`src/rtl/fetch_sequencer.sv`:
```
// -----------------------------------------------------------------------------
// fetch_sequencer
//
// Sequences the architectural PC of the Monociclo core across a handshaked
// instruction-memory fetch.
//
// Flow:
//   IDLE -> FETCH -> ISSUE -> EXEC -> FETCH ...
//   The PC advances by 4 or takes a redirect when execute completes.
//   HALTED and ERROR are terminal until reset.
//
// Optional feature (compile-time macro FETCH_TIMEOUT_EN):
//   Aborts a fetch that waits TIMEOUT_CYCLES cycles without i_imem_ready.
//   The sequencer then reports err_code 2'b10.
//   With the macro undefined, FETCH waits indefinitely.
//
// Parameters:
//   RESET_VECTOR    PC after reset; bits [1:0] are forced to zero.
//   TIMEOUT_CYCLES  fetch wait limit, 1..65535. Only used with FETCH_TIMEOUT_EN.
//
// Ports:
//   i_clk               rising-edge clock
//   i_rst_n             asynchronous active-low reset
//   o_imem_req          fetch request; high for the whole FETCH state
//   o_imem_addr         fetch address; always equal to o_pc
//   i_imem_ready        fetch response valid; sampled only in FETCH
//   i_imem_rdata        fetched instruction word
//   o_instr_valid       one-cycle pulse; o_instr and o_instr_pc are valid
//   o_instr             captured instruction word
//   o_instr_pc          PC of the captured instruction
//   i_exec_done         issued instruction finished; sampled only in EXEC
//   i_redirect          taken branch/jump; qualified by i_exec_done
//   i_redirect_target   next PC when i_redirect=1
//   i_halt              stop request; qualified by i_exec_done
//   o_pc                current architectural PC
//   o_halted            sticky halt flag
//   o_error             sticky fault flag
//   o_err_code          01 misaligned redirect, 10 fetch timeout, 00 none
// -----------------------------------------------------------------------------
module fetch_sequencer #(
  parameter logic [31:0] RESET_VECTOR   = 32'h0000_0000,
  parameter int unsigned TIMEOUT_CYCLES = 255
) (
  input  logic        i_clk,
  input  logic        i_rst_n,
  output logic        o_imem_req,
  output logic [31:0] o_imem_addr,
  input  logic        i_imem_ready,
  input  logic [31:0] i_imem_rdata,
  output logic        o_instr_valid,
  output logic [31:0] o_instr,
  output logic [31:0] o_instr_pc,
  input  logic        i_exec_done,
  input  logic        i_redirect,
  input  logic [31:0] i_redirect_target,
  input  logic        i_halt,
  output logic [31:0] o_pc,
  output logic        o_halted,
  output logic        o_error,
  output logic [1:0]  o_err_code
);

  localparam logic [31:0] RESET_PC = {RESET_VECTOR[31:2], 2'b00};

  localparam logic [1:0] ERR_NONE      = 2'b00;
  localparam logic [1:0] ERR_MISALIGN  = 2'b01;
  localparam logic [1:0] ERR_TIMEOUT   = 2'b10;

  // Reject an out-of-range wait limit at elaboration.
  if ((TIMEOUT_CYCLES < 1) || (TIMEOUT_CYCLES > 65535)) begin : g_bad_timeout
    $error("fetch_sequencer: TIMEOUT_CYCLES must be in 1..65535");
  end

  typedef enum logic [2:0] {
    S_IDLE   = 3'd0,
    S_FETCH  = 3'd1,
    S_ISSUE  = 3'd2,
    S_EXEC   = 3'd3,
    S_HALTED = 3'd4,
    S_ERROR  = 3'd5
  } state_t;

  state_t      r_state;
  logic [31:0] r_pc;
  logic        r_imem_req;
  logic        r_instr_valid;
  logic [31:0] r_instr;
  logic [31:0] r_instr_pc;
  logic        r_halted;
  logic        r_error;
  logic [1:0]  r_err_code;

`ifdef FETCH_TIMEOUT_EN
  // The abort fires on the edge that closes the TIMEOUT_CYCLES-th empty wait cycle.
  localparam logic [15:0] TIMEOUT_LAST = 16'(TIMEOUT_CYCLES - 1);
  logic [15:0] r_wait_cnt;
`endif

  logic [31:0] w_pc_seq;
  logic        w_target_misaligned;

  assign w_pc_seq            = r_pc + 32'd4;  // wraps modulo 2^32
  assign w_target_misaligned = (i_redirect_target[1:0] != 2'b00);

  // Sequencer FSM; every output is a register updated alongside the state.
  always_ff @(posedge i_clk or negedge i_rst_n) begin
    if (!i_rst_n) begin
      r_state       <= S_IDLE;
      r_pc          <= RESET_PC;
      r_imem_req    <= 1'b0;
      r_instr_valid <= 1'b0;
      r_instr       <= 32'h0000_0000;
      r_instr_pc    <= 32'h0000_0000;
      r_halted      <= 1'b0;
      r_error       <= 1'b0;
      r_err_code    <= ERR_NONE;
`ifdef FETCH_TIMEOUT_EN
      r_wait_cnt    <= 16'd0;
`endif
    end else begin
      case (r_state)
        S_IDLE: begin
          r_imem_req <= 1'b1;
          r_state    <= S_FETCH;
`ifdef FETCH_TIMEOUT_EN
          r_wait_cnt <= 16'd0;
`endif
        end

        S_FETCH: begin
          // A response on the limit cycle still wins over the timeout.
          if (i_imem_ready) begin
            r_instr       <= i_imem_rdata;
            r_instr_pc    <= r_pc;
            r_imem_req    <= 1'b0;
            r_instr_valid <= 1'b1;
            r_state       <= S_ISSUE;
          end
`ifdef FETCH_TIMEOUT_EN
          else if (r_wait_cnt == TIMEOUT_LAST) begin
            r_imem_req <= 1'b0;
            r_error    <= 1'b1;
            r_err_code <= ERR_TIMEOUT;
            r_state    <= S_ERROR;
          end else begin
            r_wait_cnt <= r_wait_cnt + 16'd1;
          end
`else
          else begin
            r_state <= S_FETCH;
          end
`endif
        end

        S_ISSUE: begin
          r_instr_valid <= 1'b0;
          r_state       <= S_EXEC;
        end

        S_EXEC: begin
          if (i_exec_done) begin
            // Priority: halt, then redirect, then sequential.
            if (i_halt) begin
              r_halted <= 1'b1;
              r_state  <= S_HALTED;
            end else if (i_redirect && w_target_misaligned) begin
              r_error    <= 1'b1;
              r_err_code <= ERR_MISALIGN;
              r_state    <= S_ERROR;
            end else begin
              r_pc       <= i_redirect ? i_redirect_target : w_pc_seq;
              r_imem_req <= 1'b1;
              r_state    <= S_FETCH;
`ifdef FETCH_TIMEOUT_EN
              r_wait_cnt <= 16'd0;
`endif
            end
          end else begin
            r_state <= S_EXEC;
          end
        end

        S_HALTED: r_state <= S_HALTED;
        S_ERROR:  r_state <= S_ERROR;

        default: begin
          // An illegal encoding parks the sequencer in ERROR rather than fetching.
          r_imem_req    <= 1'b0;
          r_instr_valid <= 1'b0;
          r_state       <= S_ERROR;
        end
      endcase
    end
  end

  assign o_imem_req    = r_imem_req;
  assign o_imem_addr   = r_pc;
  assign o_pc          = r_pc;
  assign o_instr_valid = r_instr_valid;
  assign o_instr       = r_instr;
  assign o_instr_pc    = r_instr_pc;
  assign o_halted      = r_halted;
  assign o_error       = r_error;
  assign o_err_code    = r_err_code;

endmodule
```
`config.mk`:
```
export PLATFORM = asap7
export DESIGN_NAME = fetch_sequencer
export DESIGN_NICKNAME = d
export VERILOG_FILES = /design/src/rtl/fetch_sequencer.sv
export SDC_FILE = /design/constraint.sdc
export NUM_CORES = 1
export LEC_CHECK = 0
export CAP_MARGIN = 20
export CELL_PAD_IN_SITES_DETAIL_PLACEMENT = 1
export CELL_PAD_IN_SITES_GLOBAL_PLACEMENT = 2
export CORE_MARGIN = 1
export CORE_UTILIZATION = 40
export CORNER = BC
export CTS_CLUSTER_DIAMETER = 8
export DETAILED_ROUTE_END_ITERATION = 7
export DONT_BUFFER_PORTS = 1
export GPL_ROUTABILITY_DRIVEN = 0
export PLACE_DENSITY_LB_ADDON = 0.2
export SKIP_CTS_REPAIR_TIMING = 1
export SLEW_MARGIN = 40
export SYNTH_ARGS = -nofsm -noshare
export SYNTH_HDL_FRONTEND = slang
export SYNTH_SLANG_ARGS = --single-unit
```
`constraint.sdc`:
```
# times in ps, capacitances in fF
create_clock -name i_clk -period 390 [get_ports i_clk]
set_clock_uncertainty 10 [all_clocks]
set_input_delay 58.5 -clock i_clk [delete_from_list [all_inputs] [get_ports i_clk]]
set_output_delay 58.5 -clock i_clk [all_outputs]
set_load 2 [all_outputs]
```
# After elaboration in Yosys (flattened, before gate mapping)
# Cells that the tools add are included.
# totals
reg_bits	103
latch_bits	0
inputBits	70
word_cells	46
ram_bits	0
memories	0
romBits	0
out_inout_bits	134
# op_classes
n_div	0
multipliers	0
n_reduce_logical	11
bitwise	4
shift	0
eq_ne	9
magnitude_cmp	0
muxes	13
addsub	1
# ops
operator	count
$add 32x3->32 const B	1
$mux 32	1
$pmux 3 s5	1
$mux 3	3
$ne 2x2->1 const B	4
$reduce_and 4->1	2
$eq 3x2->1 const B	2
$eq 3x3->1 const B	2
$mux 1	5
$reduce_and 5->1	1
$not 1->1	4
$pmux 1 s4	1
$reduce_and 2->1	2
$reduce_or 4->1	1
$eq 3x1->1 const B	1
$logic_not 3->1	1
$reduce_and 3->1	1
$reduce_or 3->1	1
$mux 2	1
$pmux 1 s2	1
$reduce_bool 2->1	1
$logic_and 1x1->1	1

# Depth between registers and ports, before layout
# Gate-level depths: netlist of run 1.
# depth
word_depth	6
ltp_mapped	8
mapped_depth_nobuf	5

# Worst setup path after synthesis of run 1
# Ideal clock, no wire load.
# synth_timing
path_kind	register to register
from	register r_pc[6] (netlist: o_imem_addr[6])
to	register r_pc[26] (netlist: o_imem_addr[26])
setup_time_ps	4.9
t_arrival_ps	236.9
synth_period_minus_slack_ps	251.8
slack_ps	138.2
n_path_buf	3
stages_incl_launch_ff	9
required_ps	375.1
path_cell_list	DFFASRHQNx1 > OR3x1 > BUFx2 > OR4x1 > BUFx6f > OR4x1 > BUFx6f > OR5x1 > AND3x2
# synth_via
elab_chain_len	2
# synth_rtl
item	line_no	source
start: declaration	84	logic [31:0] r_pc;
start signal: assignment	171	r_pc <= i_redirect ? i_redirect_target : w_pc_seq;
$add 32x3->32	102	assign w_pc_seq = r_pc + 32'd4;
$mux 32	171	
# Every way passes these cells.
# A chain may end at the register's enable or synchronous reset.

# Worst setup path in the final report of run 1
# layout_timing
from	register r_pc[8] (netlist: o_imem_addr[8])
to	register r_pc[30] (netlist: o_imem_addr[30])
# The elaborated chain is that of the path after synthesis.

==> results of run 1 <==
-- kinds of logic (layout without fill, tap and decap cells) --
family / after synthesis / count (layout) / synth area share
compound gates: 158 / 158 / 0.203
xor+xnor: 2 / 2 / 0.00392
buf+inv: 185 / 150 / 0.125
flops: 103 / 103 / 0.477
other cells: 2 / 104 / 0.00107
simple gates: 167 / 167 / 0.190
-- placed cells by master (no fill, tap or decap), types with 3 or more instances in the layout --
cell type and n:
BUFx2 11, AO21x1 58, DFFASRHQNx1 103, AO22x1 3, BUFx3 4, AO32x1 9, OR3x1 20, TIEHIx1 103
AND3x2 3, OR5x1 8, AOI22x1 7, AND4x1 7, INVx3 3, OA21x2 47, AOI21x1 11, OA211x2 5
OAI22x1 6, NOR3x1 3, NAND2x1 14, OR4x1 13, OR2x2 40, AND2x2 41, NOR2x1 12, INVx1 117
OAI21x1 8, BUFx4 9
-- stage by stage --
step	total power, mW	worst slack [ps]	hold slack, ps	instances	util
floorplan	0.271	138	28.9	719	-
global placement	0.269	102	30.6	761	0.424
detailed placement	0.269	99.2	31.2	761	0.424
CTS	0.478	97.1	-22.8	776	0.432
global route	0.502	89.3	1.08	788	0.436
finish	0.485	94.9	-0.319	788	0.436
-- metal layers --
layer	routed length (µm)	GRT usage	vias up	share of wire
M1	-	-	1998	-
M5	97	0.0309	0	0.050
M2	708	0.189	3133	0.36
M6	0	0	0	0
M3	894	0.166	371	0.46
M7	0	0	-	0
M4	246	0.0428	123	0.13
-- report_power, final --
part           internal, mW  switching, mW  total, mW
clock                0.0751          0.137      0.212
combinational       0.00790         0.0257     0.0337
sequential            0.239              0      0.239
total                 0.322          0.163      0.485
-- worst reg2reg max path: stages, from the launching register on --
cell         delay (ps)
DFFASRHQNx1          55
OR5x2                51
OR4x1                46
OR4x1                63
OR5x1                42
OA211x2              26
-- registers in the layout, summed over array words and instances, names as in the netlist --
name and flops:
o_instr_pc 32, o_instr 32, r_state 3, o_instr_valid 1, o_error 1, o_halted 1
o_imem_addr 32, o_imem_req 1
-- worst max path at each step --
stage | startpoint | cells past startpoint | slack (ps) | to
global route | o_imem_addr[8]$_DFFE_PN0P_ | 5 | 89 | o_imem_addr[29]$_DFFE_PN0P_
floorplan | o_imem_addr[6]$_DFFE_PN0P_ | 8 | 138 | o_imem_addr[26]$_DFFE_PN0P_
finish | o_imem_addr[8]$_DFFE_PN0P_ | 5 | 95 | o_imem_addr[30]$_DFFE_PN0P_
global placement | o_imem_addr[6]$_DFFE_PN0P_ | 5 | 102 | o_imem_addr[30]$_DFFE_PN0P_
CTS | o_imem_addr[8]$_DFFE_PN0P_ | 5 | 97 | o_imem_addr[30]$_DFFE_PN0P_
detailed placement | o_imem_addr[6]$_DFFE_PN0P_ | 5 | 99 | o_imem_addr[30]$_DFFE_PN0P_
-- final cells by class --
class | count | share of cell area
clock buffers | 10 | 0.0125
clock inverters | 5 | 0.00467
inverters | 117 | 0.0586
multi-input cells | 327 | 0.372
flip-flops and latches | 103 | 0.447
well taps | 104 | 0.0347
tie cells | 104 | 0.0521
repair buffers | 18 | 0.0185
==> flow_summary.ini, run 1 <==
[setup_path]
path_max_fanout = 12
r2r_slack_ps = 95
worst-path-buf-inv = 0
timing.rr.end = o_imem_addr[30]$_DFFE_PN0P_
worst-r2r-cell-count = 5
cp-end-kind = register
crit_family = simple AND/OR/NAND/NOR gates
start_kind = register
cp_cell_sequence = OR5x2 -> OR4x1 -> OR4x1 -> OR5x1 -> OA211x2
path_class = reg -> reg
crit_arrival_ps = 332
critPathMaxStageDelay_ps = 61
cp_slowest_cell = OR4x1
cp.required_ps = 426
r2r-start = o_imem_addr[8]$_DFFE_PN0P_
crit_top_cell = OR4x1

[cells_and_area]
area_growth_pct = 6.73
drive_above_1_share = 0.257
num_antenna_cells = 0
num-fill-cells = 1308
nets = 750
multi_input_area_um2 = 32.5
seq_area_um2 = 39.0
finish.instance_area_um2 = 87.3

[sta]
fin_crit_sh = 0.757
setup_violations = 0
tns_ps = 0
tightest_slew_ps = 167
rsz0062_at_grt = no
slew_viol_final = 0
slew_headroom = 0.480
hold_violations = 1
max_freq_mhz = 3390
whs_ps = -0.319
timing.final.crit_period_ps = 295

[run_status]
violations = negative hold slack
status = finished, violations left

[placement]
placed_area_um2 = 84.9
place_hpwl_mm = 1.42
numPortBuffers = 0

[worst_hold_path]
hold_path.class = in -> async

[power_and_ir_drop]
p_per_area_nw_per_um2 = 5550
ir_worst_vdd_mv = 1.91
power_leakage_nw = 46.2

[grt]
grt_overflow_total = 0
grt_pass1_wl_mm = 2.92
grt_max_degree = 104
grt_pass1_vias = 5207
track_usage = 0.0868

[cts]
numClockSinks = 103
cts_max_level = 3
root_buffer = BUFx4
clockBufferDepth = 2
numCtsBuffers = 9
cts_tree = done
clkTransAtPathRegs_ps = 23
clk_latency_ps = 50

[die]
coreArea_um2 = 200
start_util = 0.409
die_w_um = 16.3
row_count = 52
die-area_um2 = 266
ios = 204
die_y_um = 16.3

[logic_synthesis]
synth.avg_cell_area_um2 = 0.133
yosysWarningCount = 1
async_reset_ff_frac = 1.00
yosysSeqAreaShare = 0.477
ys_top_cells_by_count = INVx1 (117), DFFASRHQNx1 (103), BUFx2 (66)
syn_inst = 617
synth_cell_types = 34
netlist_area_um2 = 81.8
synth.most_common_cell = INVx1
ys.flop_type = DFFASRHQNx1
synth_top_cell_area_share = 0.477
synth_top_cell_by_area = DFFASRHQNx1
synth_area_leaders = DFFASRHQNx1 (48%), INVx1 (6.3%), AO21x1 (6.2%), BUFx2 (5.9%), OA21x2 (5.9%)
ys_ff_latch = 103

[detailed_routing]
viasPerCell = 7.14
drt_iter0_markers = 149
vias = 5625
dr.pass1.iters = 3
postRouteAntennaNets = 0
routed_wl_mm = 1.95
drc = 0
post_drt_wl_per_cell_um = 2.47

[flow_run]
cap_violations = 0
Power figures use the tool's default switching activity.
==> inputs of run 2 (changes only) <==
CORE_UTILIZATION = 36   (was 40)
clock period = 260 ps   (was 390 ps; I/O delays follow)
==> run 2 against run 1 <==
- the run now ends clean
- flip-flop and latch count did not move
- clock power rose by 63%
- sequential share of layout area fell by 4.8 points
- sequential power rose by 50%
- critical path type unchanged
==> flow_summary.ini, run 2 (synthesized netlist as in run 1, its figures left out) <==
[die]
die-area_um2 = 292
ios = 204
start_util = 0.367
die_w_um = 17.1
row_count = 55
die_y_um = 17.1
coreArea_um2 = 223

[sta]
slew_viol_final = 0
slew_headroom = 0.446
tightest_slew_ps = 177
tns_ps = 0
fin_crit_sh = 0.964
rsz0062_at_grt = no
timing.final.crit_period_ps = 251
setup_violations = 0
hold_violations = 0
whs_ps = 1.95
max_freq_mhz = 3990

[grt]
grt_max_degree = 104
grt_overflow_total = 0
grt_pass1_wl_mm = 3.02
track_usage = 0.0828
grt_pass1_vias = 5529

[power_and_ir_drop]
ir_worst_vdd_mv = 2.45
p_seq_frac = 0.461
swShare = 0.348
comb_power_share = 0.094
clkPwrFrac = 0.445
power.total_uw = 777
intPower_uw = 506
switchingPower_uw = 270
p_per_area_nw_per_um2 = 7950
power_leakage_nw = 55.7

[placement]
numPortBuffers = 0
placed_area_um2 = 87.2
place_hpwl_mm = 1.49

[cells_and_area]
nets = 878
most-common-layout-cells = INVx1 (117), BUFx2 (116), DFFASRHQNx1 (103), TIEHIx1 (103), AO21x1 (58)
finish.instance_area_um2 = 97.8
area_growth_pct = 19.5
drive_above_1_share = 0.375
final_common_cell = INVx1
fin_util = 0.439
num_antenna_cells = 0

[detailed_routing]
vias = 6277
m2Wirelength_um = 778
viasPerCell = 6.80
m4WireLength_um = 223
postRouteAntennaNets = 0
drt_iter0_markers = 129
post_drt_wl_per_cell_um = 2.29
drc = 0
wl_m3_mm = 1.01
dr.pass1.iters = 4
routed_wl_mm = 2.11

[setup_path]
path_max_fanout = 10
start_kind = register
path_class = reg -> reg
cp.required_ps = 297
critPathMaxStageDelay_ps = 53
crit_top_cell = OR4x1
cp_cell_sequence = OR4x1 -> OR4x1 -> OR4x1 -> OR5x1 -> OA211x2
cp_slowest_cell = DFFASRHQNx1
crit_arrival_ps = 288
cp-end-kind = register

[cts]
clockBufferDepth = 2
clk_latency_ps = 51
cts_max_level = 3
root_buffer = BUFx4
cts_tree = done
numCtsBuffers = 9
clkTransAtPathRegs_ps = 24
numClockSinks = 103

[flow_run]
cap_violations = 0

[run_status]
status = finished, final reports clean

[worst_hold_path]
hold_path.class = in -> reg
run 2: area by class of cell:
type                       count  area, µm²
multi-input combinational    327       32.5
tie                          104       4.55
clock inverter                 6      0.816
clock buffer                  10       1.09
sequential                   103       39.0
fill                        1462        125
tap                          110       3.21
timing repair buffer         146       11.5
inverter                     117       5.12
run 2: power groups by stage:
stage	clock network [mW]	registers (mW)	logic, mW
floorplan	0	0.370	0.0364
global placement	0	0.370	0.0336
global route	0.369	0.358	0.0780
CTS	0.353	0.358	0.0339
finish	0.346	0.358	0.0732
detailed placement	0	0.370	0.0338
run 2: metal layers:
metal	vias to the layer above	global-route usage	part of all wire
M7	-	0	0
M6	0	0	0
M5	2	0.0298	0.050
M4	141	0.0374	0.11
M3	395	0.161	0.48
M2	3484	0.180	0.37
M1	2255	-	-
run 2: worst paths after layout:
path                       slack (ps)                     endpoint  depth (start not counted)                   startpoint
max                                 9  o_imem_addr[29]$_DFFE_PN0P_                          5  o_imem_addr[12]$_DFFE_PN0P_
min                                 2   o_imem_addr[4]$_DFFE_PN0P_                          4         i_redirect_target[4]
max reg2reg                         9  o_imem_addr[29]$_DFFE_PN0P_                          5  o_imem_addr[12]$_DFFE_PN0P_
min reg2reg                        31   o_imem_addr[0]$_DFFE_PN0P_                          1   o_imem_addr[0]$_DFFE_PN0P_
max in group asynchronous         176         r_state[2]$_DFF_PN0_                          4                      i_rst_n
min in group asynchronous           6   o_imem_addr[0]$_DFFE_PN0P_                          3                      i_rst_n
run 2: critical path, delay by kind of cell (launching register included):
kind	cells	cell delay, ps
AO/OA/AOI/OAI	1	26
flip-flops	1	53
AND/OR/NAND/NOR	4	155
run 2: through the flow:
stage          setup slack [ps]  std cells
4_1_cts                    12.1        806
3_5_place_dp               15.8        790
3_3_place_gp               20.7        790
2_1_floorplan              8.19        719
5_1_grt                    6.69        923
6_report                   9.48        923
==> inputs of run 3 (changes only) <==
CORE_UTILIZATION = 39   (was 36)
SLEW_MARGIN = not set   (was 40)
clock period = 235 ps   (was 260 ps; I/O delays follow)
==> run 3 against run 2 <==
- the flow now finishes with violations (negative hold slack)
- combinational power increased by 16%
- global-route usage increased by 0.56 points
- setup slack got worse by 9.3 ps
- first-iteration DRC count decreased by 26%
- flip-flop and latch count unchanged
- clock power increased by 25%
- register-to-register slack got worse by 9 ps
- fmax increased by 6.7%
- worst hold slack got worse by 12 ps
- non-clock buffer count increased by 27
==> flow_summary.ini, run 3 (synthesized netlist as in run 1, its figures left out) <==
[cts]
cts_tree = done
numCtsBuffers = 9
cts_max_level = 3
numClockSinks = 103
clk_latency_ps = 50
clkTransAtPathRegs_ps = 23
root_buffer = BUFx4
clockBufferDepth = 2

[cells_and_area]
num_antenna_cells = 0
final_common_cell = BUFx2
most-common-layout-cells = BUFx2 (126), INVx1 (117), DFFASRHQNx1 (103), TIEHIx1 (103), AO21x1 (58)
num-fill-cells = 1480
area_growth_pct = 22.4
drive_above_1_share = 0.395
nets = 905
finish.instance_area_um2 = 100
fin_cells = 946
multi_input_area_um2 = 32.5
seq_area_um2 = 39.0

[die]
die-area_um2 = 272
ios = 204
die_w_um = 16.5
coreArea_um2 = 206
start_util = 0.397
die_y_um = 16.5
row_count = 53

[setup_path]
start_kind = register
crit_top_cell = OR4x1
critPathMaxStageDelay_ps = 45
path_max_fanout = 11
cp-end-kind = register
cp_slowest_cell = DFFASRHQNx1
cp_cell_sequence = OR5x2 -> OR4x1 -> OR4x1 -> BUFx6f -> OR5x1 -> OA211x2
r2r_slack_ps = 0.2
crit_arrival_ps = 271
cp.required_ps = 271
path_class = reg -> reg

[sta]
tns_ps = 0
fin_crit_sh = 0.999
slew_headroom = 0.510
max_freq_mhz = 4260
timing.final.crit_period_ps = 235
whs_ps = -10.1
hold_violations = 4
slew_viol_final = 0
tightest_slew_ps = 157
setup_ws_ps = 0.160
rsz0062_at_grt = yes
setup_violations = 0

[detailed_routing]
postRouteAntennaNets = 0
dr.pass1.iters = 4
drt_iter0_markers = 95
routed_wl_mm = 2.14
post_drt_wl_per_cell_um = 2.26
viasPerCell = 6.75
drc = 0
vias = 6384

[run_status]
status = finished, violations left
violations = negative hold slack

[placement]
dp.cells = 797
numPortBuffers = 0
placed_area_um2 = 88.0
dp_slack_ps = 3.10
place_hpwl_mm = 1.47

[grt]
grt_pass1_wl_mm = 3.00
grt_max_degree = 104
track_usage = 0.0884
grt_pass1_vias = 5545
grt_overflow_total = 0

[flow_run]
cap_violations = 0

[power_and_ir_drop]
power.total_uw = 912
p_per_area_nw_per_um2 = 9110
power_leakage_nw = 58.8
ir_worst_vdd_mv = 2.73

[worst_hold_path]
hold_path.class = in -> reg
[run 3: cell types whose count changed in the layout (fill, tap and decap cells not counted), sizes merged]
cell,delta
INV,-4
BUF,+31
[run 3: area by class of cell]
type                       count  share of cell area
timing repair buffer         173               0.136
sequential                   103               0.390
multi-input combinational    327               0.324
clock buffer                  14              0.0185
clock inverter                 2             0.00422
tie                          104              0.0454
inverter                     117              0.0511
tap                          106              0.0309
[run 3: final timing paths]
path,startpoint,to,cells past startpoint
worst max-delay path,o_imem_addr[4]$_DFFE_PN0P_,o_imem_addr[29]$_DFFE_PN0P_,6
worst min-delay path,i_redirect,o_imem_addr[19]$_DFFE_PN0P_,2
worst max register to register,o_imem_addr[4]$_DFFE_PN0P_,o_imem_addr[29]$_DFFE_PN0P_,6
worst min register to register,o_imem_addr[0]$_DFFE_PN0P_,o_imem_addr[0]$_DFFE_PN0P_,1
max in group asynchronous,i_rst_n,r_state[1]$_DFF_PN0_,4
min in group asynchronous,i_rst_n,o_imem_addr[1]$_DFFE_PN0P_,3
[run 3: power breakdown]
part | internal, mW | switching, mW
Sequential | 0.396 | 0
Combinational | 0.0341 | 0.0511
Clock | 0.205 | 0.226
Total | 0.635 | 0.277
[run 3: per-layer routing]
metal | track usage | wire length, µm
M2 | 0.186 | 736
M7 | 0 | 0
M4 | 0.0386 | 245
M6 | 0 | 0
M3 | 0.179 | 1060
M5 | 0.0302 | 92
[run 3: critical path, delay by kind of cell (launching register included)]
kind	cells	cell delay, ps
AO/OA/AOI/OAI	1	26
buffers and inverters	1	17
flip-flops	1	45
AND/OR/NAND/NOR	4	131
[run 3: per-stage QoR]
stage          hold WS [ps]  utilization
2_1_floorplan          8.35            -
3_3_place_gp           16.2        0.427
3_5_place_dp           14.5        0.427
4_1_cts               -46.9        0.438
5_1_grt               -11.6        0.486
6_report              -10.1        0.486
